This run uses the IHP SG13G2 PDK with a modified .lib file. The gates' delay, capacitance and power values were changed, so the results differ from those of the original IHP SG13G2. The other PDK files (.lef, .gds, wire RC) are unchanged.

File: src/rtl/rc4_mem_pkg.sv
// Shared constants and state type for the RC4 S-array memory responder.
package rc4_mem_pkg;
    localparam int S_ADDR_W = 8;
    localparam int S_DATA_W = 8;
    localparam int S_DEPTH  = 256;

    typedef enum logic {
        FILL,
        READY
    } s_mem_state_t;
endpackage

File: src/rtl/s_ram_core.sv
// Single-port synchronous RAM with registered, write-first read data.
module s_ram_core
    import rc4_mem_pkg::*;
#(
    parameter int ADDR_W = S_ADDR_W,
    parameter int DATA_W = S_DATA_W
) (
    input  logic              clk,
    input  logic              reset,
    input  logic              we,
    input  logic              re,
    input  logic [ADDR_W-1:0] addr,
    input  logic [DATA_W-1:0] wdata,
    output logic [DATA_W-1:0] rdata
);
    logic [DATA_W-1:0] mem [2**ADDR_W];
    logic [DATA_W-1:0] rdata_q, rdata_d;

    always_comb begin
        rdata_d = rdata_q;
        if (re) begin
            rdata_d = we ? wdata : mem[addr];
        end
    end

    always_ff @(posedge clk) begin
        if (we) begin
            mem[addr] <= wdata;
        end
    end

    // Read register holds its value between reads so q is stable when idle.
    always_ff @(posedge clk or posedge reset) begin
        if (reset) begin
            rdata_q <= '0;
        end else begin
            rdata_q <= rdata_d;
        end
    end

    assign rdata = rdata_q;
endmodule

File: src/rtl/s_mem_responder.sv
// S-array responder: identity self-fill, fixed-latency reads, drop flag.
module s_mem_responder
    import rc4_mem_pkg::*;
#(
    parameter int ADDR_W        = S_ADDR_W,
    parameter int DATA_W        = S_DATA_W,
    parameter int READ_LAT      = 2,
    parameter int INIT_ON_RESET = 1
) (
    input  logic              clk,
    input  logic              reset,
    input  logic [ADDR_W-1:0] address,
    input  logic [DATA_W-1:0] data,
    input  logic              rden,
    input  logic              wren,
    output logic [DATA_W-1:0] q,
    output logic              q_valid,
    input  logic              init_req,
    output logic              init_busy,
    output logic              init_done,
    output logic              drop_err
);
    localparam s_mem_state_t RST_STATE = (INIT_ON_RESET != 0) ? FILL : READY;
    localparam logic [ADDR_W-1:0] LAST = '1;

    s_mem_state_t      state_q, state_d;
    logic [ADDR_W-1:0] cnt_q, cnt_d;
    logic              done_q, done_d;
    logic              drop_q, drop_d;
    logic              v1_q, v1_d;

    logic              ram_we, ram_re;
    logic [ADDR_W-1:0] ram_addr;
    logic [DATA_W-1:0] ram_wdata, ram_rdata;

    always_ff @(posedge clk or posedge reset) begin
        if (reset) begin
            state_q <= RST_STATE;
        end else begin
            state_q <= state_d;
        end
    end

    always_comb begin
        state_d = state_q;
        unique case (state_q)
            FILL:    if (cnt_q == LAST) state_d = READY;
            READY:   if (init_req) state_d = FILL;
            default: state_d = RST_STATE;
        endcase
    end

    // Fill writes own the RAM port; initiator requests only reach it in READY.
    always_comb begin
        cnt_d     = cnt_q;
        done_d    = done_q;
        drop_d    = drop_q;
        v1_d      = 1'b0;
        ram_we    = 1'b0;
        ram_re    = 1'b0;
        ram_addr  = address;
        ram_wdata = data;
        init_busy = 1'b0;
        unique case (state_q)
            FILL: begin
                init_busy = 1'b1;
                ram_we    = 1'b1;
                ram_addr  = cnt_q;
                ram_wdata = DATA_W'(cnt_q);
                cnt_d     = cnt_q + ADDR_W'(1);
                if (cnt_q == LAST) done_d = 1'b1;
                if (rden || wren) drop_d = 1'b1;
            end
            READY: begin
                ram_we = wren;
                ram_re = rden;
                v1_d   = rden;
                if (init_req) begin
                    cnt_d  = '0;
                    done_d = 1'b0;
                end
            end
            default: ;
        endcase
    end

    always_ff @(posedge clk or posedge reset) begin
        if (reset) begin
            cnt_q  <= '0;
            done_q <= 1'b0;
            drop_q <= 1'b0;
            v1_q   <= 1'b0;
        end else begin
            cnt_q  <= cnt_d;
            done_q <= done_d;
            drop_q <= drop_d;
            v1_q   <= v1_d;
        end
    end

    s_ram_core #(
        .ADDR_W(ADDR_W),
        .DATA_W(DATA_W)
    ) u_ram (
        .clk  (clk),
        .reset(reset),
        .we   (ram_we),
        .re   (ram_re),
        .addr (ram_addr),
        .wdata(ram_wdata),
        .rdata(ram_rdata)
    );

    if (READ_LAT == 1) begin : g_lat1
        assign q       = ram_rdata;
        assign q_valid = v1_q;
    end else begin : g_lat2
        logic [DATA_W-1:0] q2_q, q2_d;
        logic              qv_q, qv_d;

        always_comb begin
            q2_d = v1_q ? ram_rdata : q2_q;
            qv_d = v1_q;
        end

        always_ff @(posedge clk or posedge reset) begin
            if (reset) begin
                q2_q <= '0;
                qv_q <= 1'b0;
            end else begin
                q2_q <= q2_d;
                qv_q <= qv_d;
            end
        end

        assign q       = q2_q;
        assign q_valid = qv_q;
    end

    assign init_done = done_q;
    assign drop_err  = drop_q;
endmodule

File: config.mk
export PLATFORM = ihp-sg13g2
export DESIGN_NAME = s_mem_responder
export DESIGN_NICKNAME = d
export VERILOG_FILES = /design/src/rtl/rc4_mem_pkg.sv /design/src/rtl/s_ram_core.sv /design/src/rtl/s_mem_responder.sv
export SDC_FILE = /design/constraint.sdc
export NUM_CORES = 2
export LEC_CHECK = 0
export ABC_AREA = 1
export BUFFER_PORTS_ARGS = -buffer_cell sg13g2_buf_1
export CORE_AREA = 35 35 866 869
export DETAILED_ROUTE_END_ITERATION = 6
export DIE_AREA = 0 0 901 904
export LIB_FILES = /design/modified/sg13g2_stdcell_typ_1p20V_25C.lib
export PLACE_DENSITY = 0.45
export SYNTH_ARGS = -nofsm -noshare
export SYNTH_HDL_FRONTEND = slang
export SYNTH_SLANG_ARGS = --single-unit
File: constraint.sdc
create_clock -name clk -period 3.7 [get_ports clk]
set_clock_uncertainty 0.2 [all_clocks]
set_input_delay 0.185 -clock clk [delete_from_list [all_inputs] [get_ports clk]]
set_output_delay 0.185 -clock clk [all_outputs]
set_load 0.01 [all_outputs]
File: ihp-sg13g2_excerpts/config.mk
# Excerpt of ihp-sg13g2/config.mk
# A value set with ?= is a default, which the design's own settings replace.
export DONT_USE_CELLS += \
sg13g2_lgcp_1 \
sg13g2_sighold \
sg13g2_slgcp_1 \
sg13g2_dfrbp_2
export CORE_MARGIN ?= 17.5
export PLACE_DENSITY ?= 0.65
export MIN_ROUTING_LAYER    ?= Metal2
export MAX_ROUTING_LAYER    ?= Metal5
File: ihp-sg13g2_excerpts/tech.lef
# Excerpt of ihp-sg13g2/lef/sg13g2_tech.lef
LAYER Metal2
  TYPE ROUTING ;
  DIRECTION VERTICAL ;
  PITCH 0.48 ;
  WIDTH 0.20 ;
END Metal2
LAYER Metal3
  TYPE ROUTING ;
  DIRECTION HORIZONTAL ;
  PITCH 0.42 ;
  WIDTH 0.20 ;
END Metal3
LAYER Metal4
  TYPE ROUTING ;
  DIRECTION VERTICAL ;
  PITCH 0.48 ;
  WIDTH 0.20 ;
END Metal4
LAYER Metal5
  TYPE ROUTING ;
  DIRECTION HORIZONTAL ;
  PITCH 0.42 ;
  WIDTH 0.20 ;
END Metal5
# Excerpt of ihp-sg13g2/lef/sg13g2_stdcell.lef
SITE CoreSite
  CLASS CORE ;
  SIZE 0.48 BY 3.78 ;
END CoreSite
File: ihp-sg13g2_excerpts/setRC.tcl
# Excerpt of ihp-sg13g2/setRC.tcl
# kohm/um and pF/um, for estimates until the routed wires are extracted.
set_layer_rc -layer Metal2 -resistance 2.53519E-03 -capacitance 1.69121E-04
set_layer_rc -layer Metal3 -resistance 1.54329E-03 -capacitance 1.82832E-04
set_layer_rc -layer Metal4 -resistance 6.31424E-04 -capacitance 1.66454E-04
set_layer_rc -layer Metal5 -resistance 6.84051E-04 -capacitance 8.57431E-05
set_wire_rc -signal -resistance 2.07259E-03 -capacitance 1.73072E-04
set_wire_rc -clock -resistance 2.48603E-03 -capacitance 1.44812E-04
File: ihp-sg13g2_excerpts/modified/cells.lib
/* modified .lib (not the original values) */
/* Excerpt of the modified library that the flow read. It holds, for a selection of cell families,
   the type with the most instances after synthesis. Some cells of the worst setup path after
   synthesis are included. Some of that path's arcs have their delay table, with only the index
   points near the path's slews and loads. Of an arc's conditions, only those that set its delay on
   the path are kept. Further tables are examples, with their first few index points only. Other
   cells, attributes and tables are omitted. */
/* /design/modified/sg13g2_stdcell_typ_1p20V_25C.lib (modified) */
library (sg13g2_stdcell_typ_1p20V_25C) {
  delay_model : table_lookup;
  capacitive_load_unit (1,pf);
  leakage_power_unit : "1pW";
  time_unit : "1ns";
  voltage_unit : "1V";
  input_threshold_pct_fall : 50;
  input_threshold_pct_rise : 50;
  nom_voltage : 1.2;
  output_threshold_pct_fall : 50;
  output_threshold_pct_rise : 50;
  slew_lower_threshold_pct_fall : 20;
  slew_lower_threshold_pct_rise : 20;
  slew_upper_threshold_pct_fall : 80;
  slew_upper_threshold_pct_rise : 80;
  power_lut_template (POWER_7x7ds1) {
    variable_1 : input_transition_time;
    variable_2 : total_output_net_capacitance;
  }
  lu_table_template (TIMING_DELAY_7x7ds1) {
    variable_1 : input_net_transition;
    variable_2 : total_output_net_capacitance;
  }
  power_lut_template (passive_POWER_7x1ds1) {
    variable_1 : input_transition_time;
  }
  cell (sg13g2_a21oi_1) {
    area : 9.072;
    cell_leakage_power : 140.807;
    pin (Y) {
      direction : "output";
      function : "!((A1*A2)+B1)";
      timing () {
        related_pin : "A2";
        timing_sense : negative_unate;
        timing_type : combinational;
        cell_fall (TIMING_DELAY_7x7ds1) {
          index_1 ("0.0186, 0.0966, 0.174");
          index_2 ("0.001, 0.0234");
          values ( \
            "0.0760839, 0.240543", \
            "0.126194, 0.305514", \
            "0.159133, 0.361786" \
          );
        }
      }
    }
    pin (A1) {
      direction : "input";
      capacitance : 0.00277281;
    }
    pin (A2) {
      direction : "input";
      capacitance : 0.00280553;
    }
    pin (B1) {
      direction : "input";
      capacitance : 0.00264803;
    }
  }
  cell (sg13g2_buf_16) {
    area : 45.36;
    pin (X) {
      direction : "output";
      function : "A";
      timing () {
        related_pin : "A";
        timing_sense : positive_unate;
        timing_type : combinational;
        cell_rise (TIMING_DELAY_7x7ds1) {
          index_1 ("0.0186, 0.0966");
          index_2 ("0.001, 0.3744");
          values ( \
            "0.0766784, 0.178021", \
            "0.128246, 0.231223" \
          );
        }
      }
    }
    pin (A) {
      direction : "input";
      capacitance : 0.0163679;
    }
  }
  cell (sg13g2_buf_4) {
    area : 14.5152;
    cell_leakage_power : 627.478;
    pin (X) {
      direction : "output";
      function : "A";
    }
    pin (A) {
      direction : "input";
      capacitance : 0.00355406;
    }
  }
  cell (sg13g2_dfrbpq_1) {
    area : 48.9888;
    cell_leakage_power : 1031.24;
    pin (Q) {
      direction : "output";
      function : "IQ";
      timing () {
        related_pin : "CLK";
        timing_sense : non_unate;
        timing_type : rising_edge;
        cell_rise (TIMING_DELAY_7x7ds1) {
          index_1 ("0.0186, 0.0966");
          index_2 ("0.001, 0.0234, 0.039");
          values ( \
            "0.276672, 0.392154, 0.468823", \
            "0.343173, 0.459673, 0.536547" \
          );
        }
      }
    }
    pin (CLK) {
      direction : "input";
      capacitance : 0.00312974;
      internal_power () {
        rise_power (passive_POWER_7x1ds1) {
          index_1 ("0.0186, 0.0966");
          values ( \
            "0.0086165, 0.00831519" \
          );
        }
      }
    }
    pin (D) {
      direction : "input";
      capacitance : 0.00160417;
    }
    pin (RESET_B) {
      direction : "input";
      capacitance : 0.00574793;
    }
    ff (IQ,IQN) {
      clear : "RESET_B'";
      clocked_on : "CLK";
      next_state : "D";
    }
  }
  cell (sg13g2_inv_1) {
    area : 5.4432;
    cell_leakage_power : 123.486;
    pin (Y) {
      direction : "output";
      function : "!(A)";
      timing () {
        related_pin : "A";
        timing_sense : negative_unate;
        timing_type : combinational;
        cell_rise (TIMING_DELAY_7x7ds1) {
          index_1 ("0.0186, 0.0966");
          index_2 ("0.001, 0.0234");
          values ( \
            "0.0201534, 0.083199", \
            "0.0390367, 0.124831" \
          );
        }
      }
    }
    pin (A) {
      direction : "input";
      capacitance : 0.00335492;
    }
  }
  cell (sg13g2_mux2_1) {
    area : 18.144;
    cell_leakage_power : 268.51;
    pin (X) {
      direction : "output";
      function : "(!S*A0)+(S*A1)";
    }
    pin (A0) {
      direction : "input";
      capacitance : 0.00339227;
    }
    pin (A1) {
      direction : "input";
      capacitance : 0.00351922;
    }
    pin (S) {
      direction : "input";
      capacitance : 0.00616138;
    }
  }
  cell (sg13g2_mux2_2) {
    area : 19.9584;
    pin (X) {
      direction : "output";
      function : "(!S*A0)+(S*A1)";
      timing () {
        related_pin : "S";
        timing_sense : negative_unate;
        timing_type : combinational;
        when : "(A0 * !A1)";
        cell_fall (TIMING_DELAY_7x7ds1) {
          index_1 ("0.0186, 0.0966");
          index_2 ("0.001, 0.0468");
          values ( \
            "0.166358, 0.248096", \
            "0.20105, 0.28305" \
          );
        }
      }
    }
    pin (A0) {
      direction : "input";
      capacitance : 0.00338194;
    }
    pin (A1) {
      direction : "input";
      capacitance : 0.00350783;
    }
    pin (S) {
      direction : "input";
      capacitance : 0.00615146;
    }
  }
  cell (sg13g2_nand2_1) {
    area : 7.2576;
    cell_leakage_power : 166.553;
    pin (Y) {
      direction : "output";
      function : "!(A*B)";
      internal_power () {
        related_pin : "B";
        rise_power (POWER_7x7ds1) {
          index_1 ("0.0186, 0.0966");
          index_2 ("0.001, 0.0234, 0.039");
          values ( \
            "0.0013427, 0.00144426, 0.00142727", \
            "0.0012377, 0.00135056, 0.00135414" \
          );
        }
      }
    }
    pin (A) {
      direction : "input";
      capacitance : 0.00300137;
    }
    pin (B) {
      direction : "input";
      capacitance : 0.00309724;
    }
  }
  cell (sg13g2_nand2_2) {
    area : 10.8864;
    pin (Y) {
      direction : "output";
      function : "!(A*B)";
      timing () {
        related_pin : "B";
        timing_sense : negative_unate;
        timing_type : combinational;
        cell_fall (TIMING_DELAY_7x7ds1) {
          index_1 ("0.0966, 0.174");
          index_2 ("0.001, 0.0468");
          values ( \
            "0.106108, 0.314783", \
            "0.130844, 0.373151" \
          );
        }
      }
    }
    pin (A) {
      direction : "input";
      capacitance : 0.00581528;
    }
    pin (B) {
      direction : "input";
      capacitance : 0.00594166;
    }
  }
  cell (sg13g2_nor2b_1) {
    area : 9.072;
    cell_leakage_power : 130.258;
    pin (Y) {
      direction : "output";
      function : "!(A+!B_N)";
    }
    pin (A) {
      direction : "input";
      capacitance : 0.00254343;
    }
    pin (B_N) {
      direction : "input";
      capacitance : 0.00197136;
    }
  }
  cell (sg13g2_nor3_2) {
    area : 16.3296;
    pin (Y) {
      direction : "output";
      function : "!(A+B+C)";
      timing () {
        related_pin : "A";
        timing_sense : negative_unate;
        timing_type : combinational;
        cell_rise (TIMING_DELAY_7x7ds1) {
          index_1 ("0.0966, 0.174, 0.3294");
          index_2 ("0.001, 0.0468");
          values ( \
            "0.167007, 0.531293", \
            "0.193204, 0.56955", \
            "0.226218, 0.638533" \
          );
        }
      }
    }
    pin (A) {
      direction : "input";
      capacitance : 0.00501093;
    }
    pin (B) {
      direction : "input";
      capacitance : 0.00500407;
    }
    pin (C) {
      direction : "input";
      capacitance : 0.00484751;
    }
  }
  cell (sg13g2_o21ai_1) {
    area : 9.072;
    cell_leakage_power : 146.902;
    pin (Y) {
      direction : "output";
      function : "!((A1+A2)*B1)";
      timing () {
        related_pin : "A1";
        timing_sense : negative_unate;
        timing_type : combinational;
        cell_rise (TIMING_DELAY_7x7ds1) {
          index_1 ("0.0186, 0.0966, 0.174");
          index_2 ("0.001, 0.0234");
          values ( \
            "0.098257, 0.328732", \
            "0.140162, 0.376367", \
            "0.167409, 0.417135" \
          );
        }
      }
      internal_power () {
        related_pin : "B1";
        rise_power (POWER_7x7ds1) {
          index_1 ("0.0186, 0.0966, 0.174");
          index_2 ("0.001, 0.0234");
          values ( \
            "0.00205411, 0.00267701", \
            "0.00186809, 0.00239073", \
            "0.00204793, 0.00221528" \
          );
        }
      }
    }
    pin (A1) {
      direction : "input";
      capacitance : 0.00421444;
    }
    pin (A2) {
      direction : "input";
      capacitance : 0.00417575;
    }
    pin (B1) {
      direction : "input";
      capacitance : 0.00401204;
    }
  }
  cell (sg13g2_or3_1) {
    area : 12.7008;
    cell_leakage_power : 230.434;
    pin (X) {
      direction : "output";
      function : "(A+B+C)";
      timing () {
        related_pin : "A";
        timing_sense : positive_unate;
        timing_type : combinational;
        cell_rise (TIMING_DELAY_7x7ds1) {
          index_1 ("0.0186, 0.0966");
          index_2 ("0.001, 0.0234, 0.039");
          values ( \
            "0.0787588, 0.16128, 0.214607", \
            "0.128639, 0.211642, 0.264919" \
          );
        }
      }
    }
    pin (A) {
      direction : "input";
      capacitance : 0.00267206;
    }
    pin (B) {
      direction : "input";
      capacitance : 0.00260346;
    }
    pin (C) {
      direction : "input";
      capacitance : 0.00247517;
    }
  }
  cell (sg13g2_tiehi) {
    area : 7.2576;
    cell_leakage_power : 62.1307;
    pin (L_HI) {
      direction : "output";
      function : "1";
    }
  }
}
Results with the modified .lib:
* Cells and area after synthesis, for the excerpt's cell types *
cells by type
  cell                           number  total area (um2)
  nand2_1                        2325    16873.9
  dfrbpq_1                       2077    101749.7
  o21ai_1                        2054    18633.9
  nor2b_1                        985     8935.9
  a21oi_1                        680     6169.0
  buf_4                          377     5472.2
  buf_16                         149     6758.6
  nand2_2                        70      762.0
  inv_1                          47      255.8
  mux2_1                         9       163.3
  nor3_2                         5       81.6
  mux2_2                         3       59.9
  or3_1                          3       38.1
  tiehi                          1       7.3
  types not in the excerpt (13)  2268    26835.9
  total                          11053   192797.2

* Slew, load and delay along the worst setup path after synthesis *
OpenSTA, ideal clock, no wires.

start of the path
  path type = flip-flop to flip-flop
  clock arrival at the launching flip-flop = 0.0000 ns

arc by arc
  cell      pins    edges       input slew (ns)  load (pF)  arc delay (ns)  arrival at the output (ns)
  dfrbpq_1  CLK->Q  rise->rise  0.0000           0.0084     0.2987          0.2987
  buf_8     A->X    rise->rise  0.0804           0.0229     0.1294          0.4281
  buf_16    A->X    rise->rise  0.0380           0.0611     0.1059          0.5340
  mux2_2    S->X    rise->fall  0.0409           0.0161     0.2032          0.7372
  buf_16    A->X    fall->fall  0.0585           0.0234     0.1179          0.8552
  nand2_2   B->Y    fall->rise  0.0298           0.0166     0.0952          0.9503
  buf_16    A->X    rise->rise  0.0900           0.1018     0.1516          1.1020
  buf_16    A->X    rise->rise  0.0571           0.1165     0.1337          1.2357
  buf_16    A->X    rise->rise  0.0602           0.1075     0.1334          1.3691
  buf_16    A->X    rise->rise  0.0574           0.0384     0.1126          1.4816
  nor2b_2   A->Y    rise->fall  0.0346           0.0048     0.0511          1.5328
  nor2_2    B->Y    fall->rise  0.0459           0.0028     0.0779          1.6107
  a21oi_1   A2->Y   rise->fall  0.0620           0.0051     0.1355          1.7462
  nor2_2    A->Y    fall->rise  0.1027           0.0028     0.1229          1.8691
  a21oi_1   A2->Y   rise->fall  0.0777           0.0051     0.1460          2.0151
  nor3_2    A->Y    fall->rise  0.1045           0.0024     0.1806          2.1957
  nor2b_2   B_N->Y  rise->rise  0.1161           0.0062     0.2434          2.4392
  nand2_2   B->Y    rise->fall  0.1118           0.0057     0.1331          2.5723
  nand2_2   A->Y    fall->rise  0.0802           0.0059     0.0818          2.6541
  nand2_2   A->Y    rise->fall  0.0787           0.0016     0.0840          2.7381

end of the path
  arrival = 2.7381 ns
  data required time = 3.2695 ns
  setup slack = 0.5314 ns

Results with the modified .lib:
==> results.ini <==
[die]
rows = 219
ioPinCount = 33
die_area_um2 = 815000
tap_cells = 0
chipWidth_um = 901
coreArea_um2 = 688000
start_util_pct = 28.0
die_y_um = 904

[global_route]
grt_pass1_wl_mm = 703
track_usage_pct = 7.61
overflow = 0
grt_pass1_vias = 86000
antenna_found_initial = 4
grt_max_degree = 17

[timing]
period_share_pct = 113
setup_viol = 611
period_minus_slack_ns = 4.17
tns_ns = -52.36
hold_violations = 0
drv_fanout = 4
rsz0062_at_grt = true
final.setup.worst_slack_ns = -0.469
timing.fmax_mhz = 240
slew_headroom_pct = 78.4
tightest_slew_ns = 0.541
slew_violations = 0

[power_and_ir_drop]
leakagePower_nw = 33700
ir_drop_uv = 11800
total_power_mw = 77.2
p_per_area_nw_per_um2 = 322

[route]
routed_wl_mm = 499
post_drt_wl_per_cell_um = 33.5
drt-initial-drc-count = 3469
first_pass_iters = 5
drcViolationCount = 0
vias = 82600
ant_nets = 0
vias_per_cell = 5.54

[clocking]
cts_root_buffer = buf_16
clock-sinks = 2077
cts_max_level = 6
cts_made_buffers = 329
cts_tree = done
clock_latency_ns = 0.73
clk_pin_slew_ns = 0.04
clock_path_buffers = 4

[synthesis]
synthCells = 11100
yosys.area.top_type = dfrbpq_1
synth_area_um2 = 193000
ys_top_cells_by_area = dfrbpq_1, o21ai_1, nand2_1, nor2b_1, buf_16
synth-seq-cells = 2077
ys_warn_count = 1
avgSynthCellArea_um2 = 17.4
yosys_most_used_dff = dfrbpq_1
ys_types = 27
yosysSeqAreaShare_pct = 52.8
synth_top_area_share_pct = 52.8

[critical_path]
critPathLaunchType = register
worst_setup_path_end_kind = register
worst_ep_arrival_time_ns = 4.48
critPathKind = register to register
crit_required_ns = 4.01
path_max_fanout = 8

[final_layout]
fin_area_um2 = 240000
instances_no_fill = 14900
fin_nets = 14900
areaGrowthSynthToFinish_pct = 24.5
drive_gt1_share_pct = 21.4
layout_common_cells = nand2_1, dfrbpq_1, o21ai_1
fin_util_pct = 34.9
final_common_cell = nand2_1

[placed_design]
dp_hpwl_mm = 386
placed_cells_incl_taps = 14400
gp_congestion = 0.461
postPlaceCellArea_um2 = 218000
port_buffers = 32

[worst_hold_path]
hold_path_class = input pin to register

[status]
violations = max-fanout violations, negative setup slack
status = finished with violations

[job]
drv_cap = 0

logic make-up after synthesis:
group | share of synthesized area [%]
and+or+nand+nor | 19.3
other | 0.00376
buffers and inverters | 11.3
AOI/OAI and AO/OA | 16.5
muxes | 0.116
DFF | 52.8
worst paths after layout:
path | start | endpoint | slack, ns | cells after the start
max | state_q | u_ram.rdata[1] | -0.47 | 20
min | data[1] | u_ram.mem[116][1] | 0.22 | 4
max reg2reg | state_q | u_ram.rdata[1] | -0.47 | 20
min reg2reg | q[7] | q[7] | 0.29 | 1
max in group asynchronous | reset | u_ram.rdata[4] | 1.37 | 6
min in group asynchronous | reset | init_done | 0.69 | 4
repair_timing:
item                        CTS  global route
hold buffers                 11             1
resized for setup           364           154
setup buffers                79            17
pin swaps                   149           113
setup endpoints to repair  2049          2029
hold endpoints to repair     57             1
where the power goes:
part	switching, mW	internal (mW)
logic	15.0	9.30
clock network	7.90	13.6
registers	1.79	29.6
total	24.7	52.5
through the flow:
stage,hold slack (ns),setup slack (ns)
floorplan,0.148,0.531
global placement,0.282,-1.27
detailed placement,0.286,-1.27
CTS,0.00181,-0.557
global route,0.0423,-0.734
finish,0.219,-0.469
routing by layer:
metal	GRT usage, %	routed length, µm
Metal5	0	58
Metal4	0.0188	6410
Metal3	13.7	243000
Metal2	16.9	250000
flip-flops by register name (all words and copies together) (netlist names):
name and flops:
u_ram.rdata 8, init_done 1, cnt_q 8, state_q 1, q_valid 1, u_ram.mem 2048, q 8, drop_err 1
g_lat2.qv_d 1
final cells by class:
| cell class | instances | area [µm²] |
|---|---|---|
| timing repair buffer | 2557 | 35000 |
| fill | 44200 | 448000 |
| multi-input combinational | 7780 | 70400 |
| sequential | 2077 | 102000 |
| inverter | 63 | 403 |
| antenna | 1 | 5.44 |
| clock buffer | 390 | 17700 |
| tie | 2048 | 14900 |
cells in the mapped netlist (70+ instances only):
cell,count
a21oi_1,680
buf_16,149
nor2b_2,234
buf_1,237
a21oi_2,284
nor2_2,355
a22oi_1,264
nor2b_1,985
nand2_1,2325
buf_2,89
o21ai_1,2054
buf_4,377
dfrbpq_1,2077
nor2_1,485
nand2_2,70
buf_8,280
worst max-delay path, stage by stage, from the launching register on:
cell and delay (ns):
dfrbpq_2 0.41, buf_4 0.22, buf_2 0.19, buf_4 0.21
nor2b_1 0.11, a21oi_2 0.20, buf_8 0.18, nor2_1 0.09
inv_2 0.09, nor2_2 0.14, buf_8 0.17, inv_1 0.08
buf_1 0.12, a21oi_2 0.13, buf_8 0.19, nor2_2 0.17
nand3_1 0.48, nor2_2 0.21, nand2_2 0.15, nand2_2 0.10
nand2_2 0.10
(Power assumes the default switching activity.)
